--- src/rtl/laser_packet_rx.sv ---
`default_nettype none
// ============================================================================
//  Module   : laser_packet_rx
//  Purpose  : Optical-link frame receiver. Oversamples a photodiode line,
//             recovers one start bit, PKT_LENGTH data bits (LSB first) and
//             one stop bit, and publishes each correctly framed payload with a
//             one-cycle new_data strobe. Bad stop bits raise frame_err.
//  Revision : 1.0 - initial release
// ============================================================================
module laser_packet_rx #(
  parameter int CLK_PER_BIT = 13540,
  parameter int PKT_LENGTH  = 288
) (
  input  logic                  clk,
  input  logic                  rst_n,
  input  logic                  rx,
  output logic [PKT_LENGTH-1:0] data,
  output logic                  new_data,
  output logic                  frame_err,
  output logic                  busy
);

  localparam int CNT_W = $clog2(CLK_PER_BIT);
  localparam int IDX_W = $clog2(PKT_LENGTH + 1);

  // Counter compare points: mid start bit, then one full bit period apart.
  localparam logic [CNT_W-1:0] C_HALF_M1   = CNT_W'(CLK_PER_BIT / 2 - 1);
  localparam logic [CNT_W-1:0] C_FULL_M1   = CNT_W'(CLK_PER_BIT - 1);
  localparam logic [IDX_W-1:0] C_LAST_IDX  = IDX_W'(PKT_LENGTH - 1);
  localparam logic [CNT_W-1:0] C_CNT_ONE   = CNT_W'(1);
  localparam logic [IDX_W-1:0] C_IDX_ONE   = IDX_W'(1);

  typedef enum logic [2:0] {
    IDLE      = 3'd0,
    START     = 3'd1,
    DATA      = 3'd2,
    STOP      = 3'd3,
    WAIT_IDLE = 3'd4
  } state_t;

  state_t                  state_q, state_d;
  logic [1:0]              sync_q, sync_d;
  logic [CNT_W-1:0]        cnt_q, cnt_d;
  logic [IDX_W-1:0]        idx_q, idx_d;
  logic [PKT_LENGTH-1:0]   shift_q, shift_d;
  logic [PKT_LENGTH-1:0]   data_q, data_d;
  logic                    new_data_q, new_data_d;
  logic                    frame_err_q, frame_err_d;
  logic                    rxs;

  // Two-flop synchronizer; rx is asynchronous to clk and idles high.
  assign sync_d = {sync_q[0], rx};
  assign rxs    = sync_q[1];

  // Register bank: all state, including synchronizer presets, under async reset.
  always_ff @(posedge clk or negedge rst_n) begin
    if (!rst_n) begin
      state_q     <= IDLE;
      sync_q      <= 2'b11;
      cnt_q       <= '0;
      idx_q       <= '0;
      shift_q     <= '0;
      data_q      <= '0;
      new_data_q  <= 1'b0;
      frame_err_q <= 1'b0;
    end else begin
      state_q     <= state_d;
      sync_q      <= sync_d;
      cnt_q       <= cnt_d;
      idx_q       <= idx_d;
      shift_q     <= shift_d;
      data_q      <= data_d;
      new_data_q  <= new_data_d;
      frame_err_q <= frame_err_d;
    end
  end

  // Next-state, bit timing and payload capture.
  always_comb begin
    state_d     = state_q;
    cnt_d       = cnt_q;
    idx_d       = idx_q;
    shift_d     = shift_q;
    data_d      = data_q;
    new_data_d  = 1'b0;
    frame_err_d = 1'b0;

    unique case (state_q)
      IDLE: begin
        cnt_d = '0;
        if (!rxs) begin
          state_d = START;
        end
      end

      START: begin
        if (cnt_q == C_HALF_M1) begin
          cnt_d = '0;
          if (!rxs) begin
            idx_d   = '0;
            state_d = DATA;
          end else begin
            // Line went back high before mid start bit: a glitch, not a frame.
            state_d = IDLE;
          end
        end else begin
          cnt_d = cnt_q + C_CNT_ONE;
        end
      end

      DATA: begin
        if (cnt_q == C_FULL_M1) begin
          cnt_d = '0;
          // Decoded write keeps the index width independent of PKT_LENGTH.
          for (int i = 0; i < PKT_LENGTH; i++) begin
            if (idx_q == IDX_W'(i)) begin
              shift_d[i] = rxs;
            end
          end
          if (idx_q == C_LAST_IDX) begin
            state_d = STOP;
          end else begin
            idx_d = idx_q + C_IDX_ONE;
          end
        end else begin
          cnt_d = cnt_q + C_CNT_ONE;
        end
      end

      STOP: begin
        if (cnt_q == C_FULL_M1) begin
          cnt_d = '0;
          if (rxs) begin
            data_d     = shift_q;
            new_data_d = 1'b1;
            state_d    = IDLE;
          end else begin
            frame_err_d = 1'b1;
            state_d     = WAIT_IDLE;
          end
        end else begin
          cnt_d = cnt_q + C_CNT_ONE;
        end
      end

      WAIT_IDLE: begin
        cnt_d = '0;
        // A line stuck low must not be mistaken for a new start bit.
        if (rxs) begin
          state_d = IDLE;
        end
      end

      default: begin
        state_d = IDLE;
        cnt_d   = '0;
      end
    endcase
  end

  assign data      = data_q;
  assign new_data  = new_data_q;
  assign frame_err = frame_err_q;
  assign busy      = (state_q != IDLE);

endmodule
`default_nettype wire

--- config.mk ---
export PLATFORM = asap7
export DESIGN_NAME = laser_packet_rx
export DESIGN_NICKNAME = d
export VERILOG_FILES = /design/src/rtl/laser_packet_rx.sv
export SDC_FILE = /design/constraint.sdc
export NUM_CORES = 1
export LEC_CHECK = 0
export CORE_ASPECT_RATIO = 1.2
export CORE_MARGIN = 1.2
export CORE_UTILIZATION = 41
export CORNER = TC
export DETAILED_ROUTE_END_ITERATION = 8
export DONT_BUFFER_PORTS = 1
export SLEW_MARGIN = 10
export SYNTH_ARGS = -nofsm -noshare
export SYNTH_HDL_FRONTEND = slang
export SYNTH_SLANG_ARGS = --single-unit
--- constraint.sdc ---
# times in ps, capacitances in fF
create_clock -name clk -period 358 [get_ports clk]
set_clock_uncertainty 10 [all_clocks]
set_input_delay 71.6 -clock clk [delete_from_list [all_inputs] [get_ports clk]]
set_output_delay 71.6 -clock clk [all_outputs]
set_load 1 [all_outputs]
==> run summary, run 1 <==
Outcome - finished with violations
Failing checks - max-slew violations
MaxCap Viol Count - 0
Worst path arrival time - 425 ps
Fin Setup TNS - 0 ps
Clock power share - 56.0%
WHS - 6.088 ps
M4 routed WL - 1022 um
Mapped Avg Cell Area - 0.1484 um2
Commonest cells post-synth - DFFASRHQNx1, OA21x2, NAND2x1
Pin count of the biggest net entering global routing - 197
Die Y-Extent - 37.65 um
Most numerous cell in the Yosys netlist - DFFASRHQNx1
Worst Setup Path Type - reg2reg
Slowest stage cell, crit path - DFFASRHQNx1
Vias - 28,020
Top-area cell type share of the netlist area - 54.11%
Slew margin rel. - -1.419%
Mapped cell area - 424.5 um2
Post-synth ARST share - 100.0%
Worst Hold Class - in2async
DRC Markers - 0
# rows - 129
DR iter-0 viols - 786
Vias/cell - 7.426
Power Internal - 1.884 mW
Post-Syn Instances - 2,861
Layout cell share with drive strength beyond 1 - 25.01%
Router iterations before antenna repair - 6
Crit Path Max Fanout - 32
P_sw - 0.8246 mW
Post-layout min period - 352.8 ps
Core box area - 1021 um2
LEAKAGE - 392.5 nW
Tot Pwr - 2.709 mW
Final #Nets - 3,429
Hold Fails Final Rpt - 0
Final setup violation count - 0
Tightest Pin Transition - 324.5 ps
Wl on M2 - 4076 um
GP Congestion - 0.5676
Pwr Density - 5656 nW/um2
Switching Fraction - 30.44%
Cells taking the most area after synthesis - DFFASRHQNx1, OA21x2, NAND2x1, NOR2x1, AND4x1
Crit path cell chain - INVx1 -> OR4x1 -> OR3x2 -> OR5x1 -> BUFx6f -> OR3x1 -> AND2x2
DIE WIDTH - 31.77 um
Antenna-violating nets left - 0
Worst EP required - 431 ps
M3 WL - 5273 um
Initial Util - 41.57%
Clock slew at reported path FFs - 19 ps
Fin crit share - 98.54%
Port bufs - 0
Antenna cells - 0
Area growth, synth to finish - 12.86%
Grt total ovfl - 0
Max Slew Vio Count - 20
CTS buffer count - 35
All-Layer GR Usage - 10.22%
Latest clock arrival within the worst-skew pair - 96 ps
Fmax - 2835 MHz
HPWL after detailed placement - 7071 um
Cell taking the most area after synthesis - DFFASRHQNx1
VDD IR max - 4131 uV
Worst Setup End Kind - register
Root Buffer - BUFx8
Predominant post-synthesis flop cell - DFFASRHQNx1
Synth cell types - 31
IO Pins - 294
Sequential share of power - 39.8%
First-pass GRT wire length - 15,240 um
Vias in the first global route - 23,730
Sequential cell area - 229.7 um2
Startpoint types - register
DRT Wirelength - 10,620 um
CTS tree - built
Post-synthesis sequential area ratio - 54.11%
Fill cell count - 5,235
Wire length per cell - 2.814 um
Crit path largest cell delay - 61 ps
Comb pwr share - 4.3%
Synth Register Bits - 606
Clk sink count - 606
YS warnings - 1
# H-tree levels - 2
Multi-input gate area - 164.9 um2
Die footprint - 1196 um2
Clk buf depth - 3
[cell type report]
class	count	share of cell area [%]
timing repair buffer	136	4.209
tap	323	1.966
inverter	316	2.891
clock inverter	10	0.2404
sequential	606	47.95
multi-input combinational	1725	34.41
tie	606	5.533
clock buffer	51	2.797
[timing repair]
action	in CTS	in global routing
hold buffers	6	0
cloned	0	10
setup buffers	0	5
setup endpoints to repair	2	309
endpoints found under the hold margin	114	0
pin swaps	0	11
[layer usage]
layer  part of all wire, %  global-route usage, %
M6                       0                      0
M7                       0                      0
M5                     2.3                  1.557
M2                      38                  24.78
M3                      50                  20.73
M4                     9.6                  2.999
[cell families after synthesis]
kind of cell              share of synthesized area, %
and+or+nand+nor                                  23.85
buffers and inverters                            7.134
other                                          0.01030
xor gates and xnor gates                        0.1546
AOI/OAI and AO/OA                                14.73
DFF                                              54.11
[worst max-delay path: cells and delay by family (launching register included)]
| kind | cells | cell delay, ps |
|---|---|---|
| buf+inv | 2 | 46 |
| flops | 1 | 61 |
| simple gates | 5 | 203 |
[worst paths after layout]
kind,start,to,slack [ps],depth (start not counted)
max,cnt_q[9]$_DFF_PN0_,shift_q[256]$_DFFE_PN0P_,5,7
min,rst_n,data[70]$_DFFE_PN0P_,6,2
max reg2reg,cnt_q[9]$_DFF_PN0_,shift_q[256]$_DFFE_PN0P_,5,7
min reg2reg,sync_q[0]$_DFF_PN1_,sync_q[1]$_DFF_PN1_,37,1
max in group asynchronous,rst_n,data[217]$_DFFE_PN0P_,84,4
min in group clk,rx,sync_q[0]$_DFF_PN1_,18,4
[cell usage in the layout, fill, tap and decap left out, types with 4 or more instances in the layout]
cell         instances
DFFASRHQNx1        606
TIEHIx1            606
OA21x2             530
NAND2x1            354
INVx1              314
NOR2x1             236
AND4x1             188
AND2x2             106
AND3x1             104
OR3x1               87
BUFx3               70
OAI21x1             59
BUFx16f             37
BUFx6f              25
BUFx8               14
AO21x1              11
BUFx12f             11
BUFx10              10
OR2x2                9
OR4x1                8
NOR2x2               8
BUFx2                8
BUFx24               8
OR5x1                5
BUFx4f               4
[power groups by stage]
stage	logic [mW]	registers, mW	clock network [mW]
2_1_floorplan	0.0630	1.11	0
3_3_place_gp	0.0995	1.11	0
3_5_place_dp	0.0994	1.11	0
4_1_cts	0.109	1.08	1.54
5_1_grt	0.125	1.08	1.59
6_report	0.115	1.08	1.52
[flip-flops by register name, summed over array words and instances (netlist names)]
name	cells
cnt_q	14
data	288
frame_err	1
idx_q	9
new_data	1
shift_q	288
state_q	3
sync_q	2
[metrics by stage]
step	instance area, um2	setup slack (ps)	utilization (%)	cells
2_1_floorplan	451.0	6.105	-	3466
3_3_place_gp	458.0	7.536	44.85	3688
3_5_place_dp	458.0	7.456	44.85	3688
4_1_cts	473.2	3.073	46.33	3755
5_1_grt	479.1	-1.187	46.91	3773
6_report	479.1	5.232	46.91	3773
(Power assumes the default switching activity.)
==> run 2: changes to the inputs <==
CAP_MARGIN = 10   (was unset)
clock period = 400 ps   (was 358 ps; I/O delays follow)
==> run 2 against run 1 <==
Net effect:
- the flow finishes with violations (negative setup slack)
- clock power is 11% lower
- wire length is 1.0% lower
- non-clock buffer count is 29 lower
- global-route usage hardly changed
- sequential cell count stayed put
- total power is 10% lower
- sequential power is 11% lower
- final area is 1.4% lower
- core utilization is 0.65 points lower
- register-to-register slack worse by 7 ps
- combinational power is 9.6% lower
==> run summary, run 2 (synthesis gave the netlist of run 1 again) <==
Clock slew at reported path FFs - 18 ps (about the same)
Reg2reg end - shift_q[160]$_DFFE_PN0P_
MaxCap Viol Count - 0 (unchanged)
Vias/cell - 7.386 (-0.54%)
Crit Path Max Fanout - 83 (+160%)
Antenna-violating nets left - 0 (unchanged)
Latest clock arrival within the worst-skew pair - 96 ps (about the same)
Internal reg-to-reg setup slack - -1 ps (-7 ps)
Worst r2r src - cnt_q[8]$_DFF_PN0_
Initial Util - 41.57% (unchanged)
Post-layout min period - 401.4 ps (+48.67 ps)
DRT Wirelength - 10,510 um (-1.0%)
Power Internal - 1.681 mW (-11%)
VDD IR max - 2768 uV (-33%)
Sequential share of power - 39.7% (about the same)
Vias in the first global route - 23,610 (-0.49%)
Clk sink count - 606 (unchanged)
P_sw - 0.7453 mW (-9.6%)
Failing checks - negative setup slack
Worst path arrival time - 473 ps (+48 ps)
Worst Setup Path Type - reg2reg
DRC Markers - 0 (unchanged)
Core box area - 1021 um2 (unchanged)
DR iter-0 viols - 765 (-2.7%)
Unrepaired setup endpoints after global routing - no
Fin crit share - 100.4% (+1.8 points)
HPWL after detailed placement - 6969 um (-1.4%)
Final setup violation count - 6 (+6)
Worst Setup End Kind - register
First-pass GRT wire length - 15,280 um (+0.25%)
Pwr Density - 5137 nW/um2 (-9.2%)
WHS - 13.95 ps (+7.859 ps)
Layout cell share with drive strength beyond 1 - 24.34% (-0.67 points)
Die footprint - 1196 um2 (unchanged)
Area growth, synth to finish - 11.30%
All-Layer GR Usage - 10.26% (+0.042 points)
LEAKAGE - 372.5 nW (-5.1%)
Final Worst Setup Slack - -1.442 ps (-6.674 ps)
Port bufs - 0 (unchanged)
Most frequent cells in the layout - DFFASRHQNx1, TIEHIx1, OA21x2
Antenna cells - 0 (unchanged)
GP Congestion - 0.5595 (-1.4%)
IO Pins - 294 (unchanged)
CTS tree - built
DP Cell Count - 3,664 (-0.65%)
CTS buffer count - 35 (unchanged)
Max Slew Vio Count - 0 (-100%)
Tightest Pin Transition - 287.6 ps (-36.98 ps)
Startpoint types - register
Grt total ovfl - 0 (unchanged)
Router iterations before antenna repair - 4 (-2)
Fill cell count - 5,301 (+1.3%)
Vias - 27,660 (-1.3%)
Worst EP required - 472 ps (+41 ps)
Clock power share - 56.0% (about the same)
Switching Fraction - 30.71% (+0.27 points)
Hold Fails Final Rpt - 0 (unchanged)
# H-tree levels - 2 (unchanged)
Wire length per cell - 2.806 um (-0.28%)
Clk buf depth - 3 (unchanged)
DIE WIDTH - 31.77 um (unchanged)
Slew margin rel. - 10.14% (+12 points)
Worst Hold Class - in2async
Reg2Reg Depth - 7 (unchanged)
Pin count of the biggest net entering global routing - 197 (unchanged)
Cell area after layout - 472.5 um2 (-1.4%)
Fmax - 2491 MHz (-12%)
Fin Setup TNS - -5.656 ps (-5.656 ps)
Outcome - finished with violations
Sequential cell area - 229.7 um2 (unchanged)
Multi-input gate area - 164.6 um2 (-0.17%)
Placed cell area - 454.7 um2 (-0.73%)
Final Non-Filler Cells - 3,745 (-0.74%)
Tot Pwr - 2.427 mW (-10%)
Die Y-Extent - 37.65 um (unchanged)
Final #Nets - 3,400 (-0.85%)
Comb pwr share - 4.3% (about the same)
# rows - 129 (unchanged)
Root Buffer - BUFx8
-- run 2: cell types whose count changed in the layout (fill, tap and decap cells not counted), moves of 2 or more --
| cell | delta |
|---|---|
| BUFx16f | -5 |
| INVx5 | +2 |
| BUFx4f | -4 |
| BUFx8 | -6 |
| BUFx3 | -5 |
| INVx4 | +3 |
| BUFx10 | +2 |
| BUFx12f | -11 |
-- run 2: metal layers --
metal	wire length (um)	share of wire [%]	vias to the layer above	track usage, %
M7	0	0	-	0
M6	0	0	0	0
M5	246	2.3	0	1.557
M4	1076	10	223	3.407
M3	5153	49	1526	20.65
M2	4033	38	16150	24.73
M1	-	-	9761	-
-- run 2: power by group through the flow --
| stage | registers, mW | logic [mW] | clock network (mW) |
|---|---|---|---|
| after floorplan | 0.991 | 0.0565 | 0 |
| after global placement | 0.991 | 0.0890 | 0 |
| after detailed placement | 0.991 | 0.0887 | 0 |
| after CTS | 0.966 | 0.0971 | 1.38 |
| after global routing | 0.963 | 0.113 | 1.43 |
| final | 0.964 | 0.104 | 1.36 |
-- run 2: critical path: stages (launching register included) --
cell         delay (ps)
DFFASRHQNx1          68
AND3x2               40
AND4x1               34
AND4x1               37
AND2x2               28
BUFx10               27
AND4x1               60
NOR2x1               12
-- run 2: worst max path at each step --
stage	start	slack, ps	endpoint
floorplan	state_q[0]$_DFFE_PN0P_	48	shift_q[129]$_DFFE_PN0P_
global route	cnt_q[4]$_DFF_PN0_	2	shift_q[160]$_DFFE_PN0P_
detailed placement	cnt_q[0]$_DFF_PN0_	14	shift_q[150]$_DFFE_PN0P_
global placement	cnt_q[0]$_DFF_PN0_	19	shift_q[147]$_DFFE_PN0P_
finish	cnt_q[8]$_DFF_PN0_	-1	shift_q[160]$_DFFE_PN0P_
CTS	cnt_q[0]$_DFF_PN0_	7	shift_q[160]$_DFFE_PN0P_
-- run 2: what timing repair did --
action                                 4_1_cts  5_1_grt
setup endpoints to repair                    0       39
setup buffers                                0        9
endpoints found under the hold margin      114        0
hold buffers                                 6        0
-- run 2: area by class of cell --
cell class	count	area share, %
Clock buffer	49	2.780
Clock inverter	13	0.3024
Inverter	316	2.932
Multi-Input combinational cell	1725	34.84
Sequential cell	606	48.62
Tap cell	323	1.994
Tie cell	606	5.610
Timing Repair Buffer	107	2.922
-- run 2: stage by stage --
| step | util [%] | setup WS (ps) |
|---|---|---|
| floorplan | - | 48.10 |
| global placement | 44.52 | 18.69 |
| detailed placement | 44.52 | 13.87 |
| CTS | 46.00 | 6.849 |
| global route | 46.26 | 1.704 |
| finish | 46.26 | -1.442 |
==> run 3: changes to the inputs <==
ABC_AREA = 1   (was unset)
==> run 3 against run 2 <==
Net effect:
- the run ends with max-slew violations unresolved
- worst hold slack worse by 4.3 ps
- via count grew 2.3%
- critical path depth rose by 3
- total power is 1.1% higher
- setup slack improved by 7.4 ps
- die area is 7.4% higher
- synthesized cell count increased by 10%
- core utilization fell by 0.60 points
- non-clock buffer count up 15
- fmax grew 1.9%
- wire length about the same
==> run summary, run 3 <==
HPWL after detailed placement - 7182 um (+3.1%)
Post-layout min period - 394.1 ps (-7.350 ps)
# rows - 135 (+4.7%)
Fin crit share - 98.52% (-1.8 points)
Hold Fails Final Rpt - 0 (unchanged)
Startpoint types - register
Crit path cell chain - NOR2x2 -> NAND2x1 -> NOR2x1 -> NAND3x2 -> BUFx6f -> NOR2x1 -> BUFx6f -> NAND2x1 -> NAND2x1 -> OAI21x1
M3 WL - 5090 um (-1.2%)
Mapped Avg Cell Area - 0.1452 um2 (-2.2%)
Cell area after layout - 506.9 um2 (+7.3%)
Commonest cells post-synth - INVx1, DFFASRHQNx1, NAND2x1
Slowest stage cell, crit path - DFFASRHQNx1
Clk sink count - 606 (unchanged)
Core box area - 1110 um2 (+8.7%)
Pin count of the biggest net entering global routing - 191 (-3.0%)
CTS tree - built
Crit path largest cell delay - 72 ps (+4 ps)
VDD IR max - 2914 uV (+5.3%)
Final #Nets - 3,734 (+9.8%)
Post-synthesis sequential area ratio - 50.14% (-4.0 points)
Most numerous cell in the Yosys netlist - INVx1
Slew margin rel. - -32.85% (-43 points)
Synth cell types - 30 (-3.2%)
Most frequent cells in the layout - INVx1, DFFASRHQNx1, TIEHIx1
MaxCap Viol Count - 0 (unchanged)
Final setup violation count - 0 (-6)
Port bufs - 0 (unchanged)
Initial Util - 41.27% (-0.30 points)
Latest clock arrival within the worst-skew pair - 95 ps (about the same)
CTS buffer count - 35 (unchanged)
Clock slew at reported path FFs - 17 ps (about the same)
Wl on M2 - 4226 um (+4.8%)
Die footprint - 1284 um2 (+7.4%)
DR iter-0 viols - 773 (+1.0%)
YS warnings - 1 (unchanged)
Max Slew Vio Count - 58 (+58)
Unrepaired setup endpoints after global routing - yes
Worst path arrival time - 449 ps (-24 ps)
Synth Register Bits - 606 (unchanged)
Worst Setup End Kind - register
M4 routed WL - 973 um (-9.6%)
DRT Wirelength - 10,510 um (about the same)
Antenna-violating nets left - 0 (unchanged)
First-pass GRT wire length - 15,330 um (+0.32%)
Antenna cells - 0 (unchanged)
DRC Markers - 0 (unchanged)
Top-area cell type share of the netlist area - 50.14% (-4.0 points)
Worst Setup Path Type - reg2reg
Layout cell share with drive strength beyond 1 - 7.666% (-17 points)
Tightest Pin Transition - 425.1 ps (+137.6 ps)
Area growth, synth to finish - 10.63%
Crit Path Max Fanout - 32 (-61%)
All-Layer GR Usage - 9.601% (-0.66 points)
Router iterations before antenna repair - 4 (unchanged)
Predominant post-synthesis flop cell - DFFASRHQNx1
Mapped cell area - 458.1 um2 (+7.9%)
Post-Syn Instances - 3,156 (+10%)
Vias - 28,290 (+2.3%)
Layout Utilization - 45.66% (-0.60 points)
Pwr Density - 4840 nW/um2 (-5.8%)
Vias in the first global route - 24,170 (+2.4%)
Tot Pwr - 2.453 mW (+1.1%)
Cell taking the most area after synthesis - DFFASRHQNx1
IO Pins - 294 (unchanged)
LEAKAGE - 351.3 nW (-5.7%)
Die Y-Extent - 39.02 um (+3.6%)
Worst Hold Class - in2reg
# H-tree levels - 2 (unchanged)
Worst EP required - 455 ps (-17 ps)
Fmax - 2537 MHz (+1.9%)
Most frequent cell on the critical path - NAND2x1
Grt total ovfl - 0 (unchanged)
Outcome - finished with violations
Post-synth ARST share - 100.0% (unchanged)
Failing checks - max-slew violations
DIE WIDTH - 32.92 um (+3.6%)
GP Congestion - 0.5565 (-0.54%)
Root Buffer - BUFx8
Wire length per cell - 2.566 um (-8.6%)
Placed cell area - 488.1 um2 (+7.3%)
Commonest non-fill, non-tap cell in the layout - INVx1
Clk buf depth - 3 (unchanged)
Cells taking the most area after synthesis - DFFASRHQNx1, NAND3x1, OAI21x1, NAND2x1, NOR2x1
Vias/cell - 6.909 (-6.5%)
## run 3: cell types whose count changed after synthesis, moves of 79 or more
cell | previous run | this run
OA21x2 | 530 | 1
OR3x1 | 88 | 9
AND3x1 | 107 | 26
NAND3x1 | 1 | 237
BUFx2 | 188 | 92
NOR2x1 | 236 | 349
INVx1 | 315 | 644
AND4x1 | 188 | 2
OAI21x1 | 59 | 294
AO21x1 | 11 | 295
## run 3: kinds of logic (layout without fill, tap and decap cells)
logic type | count (synthesis) | in the layout | share of synthesized area [%]
flops | 606 | 606 | 50.14
compound gates | 604 | 604 | 13.50
xor+xnor | 5 | 5 | 0.1750
buf+inv | 838 | 834 | 10.22
simple gates | 1102 | 1102 | 25.96
other cells | 1 | 606 | 0.009547
## run 3: final timing paths
path	startpoint	to	slack [ps]	cells after the start
worst max-delay path	cnt_q[1]$_DFF_PN0_	shift_q[22]$_DFFE_PN0P_	6	10
worst max register to register	cnt_q[1]$_DFF_PN0_	shift_q[22]$_DFFE_PN0P_	6	10
worst min-delay path	rx	sync_q[0]$_DFF_PN1_	10	3
max in group asynchronous	rst_n	data[35]$_DFFE_PN0P_	148	5
worst min register to register	sync_q[0]$_DFF_PN1_	sync_q[1]$_DFF_PN1_	37	1
min in group asynchronous	rst_n	shift_q[204]$_DFFE_PN0P_	13	2
## run 3: stage by stage
step	TNS, ps	hold slack (ps)	cells	setup slack (ps)
4_1_cts	0	0.9755	4082	8.992
3_3_place_gp	0	37.54	4014	20.23
5_1_grt	-18.00	0.5165	4095	-6.260
2_1_floorplan	0	36.63	3761	34.47
6_report	0	9.633	4095	5.909
3_5_place_dp	0	37.65	4014	17.01
## run 3: final cells by class
type | count | area (um2)
well taps | 338 | 9.856
inverters | 649 | 28.59
clock inverters | 15 | 2.406
multi-input cells | 1711 | 181.6
fillers | 5623 | 603.3
repair buffers | 122 | 15.31
tie cells | 606 | 26.51
flip-flops and latches | 606 | 229.7
clock buffers | 48 | 12.92
## run 3: worst max-delay path, delay by kind of cell (launching register included)
kind / cells / cell delay (ps)
compound gates: 1 / 10
buf+inv: 2 / 72
flops: 1 / 72
simple gates: 7 / 176
## run 3: metal layers
metal / part of all wire [%] / GRT usage, % / vias to the layer above
M1: - / - / 10090
M2: 40 / 24.51 / 16560
M3: 48 / 19.06 / 1447
M4: 9.3 / 2.205 / 199
M5: 2.1 / 1.333 / 0
M6: 0 / 0 / 0
M7: 0 / 0 / -
## run 3: report_power, final
| part | internal (mW) | switching [mW] |
|---|---|---|
| Clock | 0.699 | 0.673 |
| Sequential | 0.964 | 0.000433 |
| Combinational | 0.0134 | 0.104 |
## run 3: what timing repair did
| item | CTS | global route |
|---|---|---|
| endpoints found under the hold margin | 96 | 0 |
| endpoints found under the setup margin | 0 | 81 |
| setup buffers | 0 | 8 |
| hold buffers | 5 | 0 |
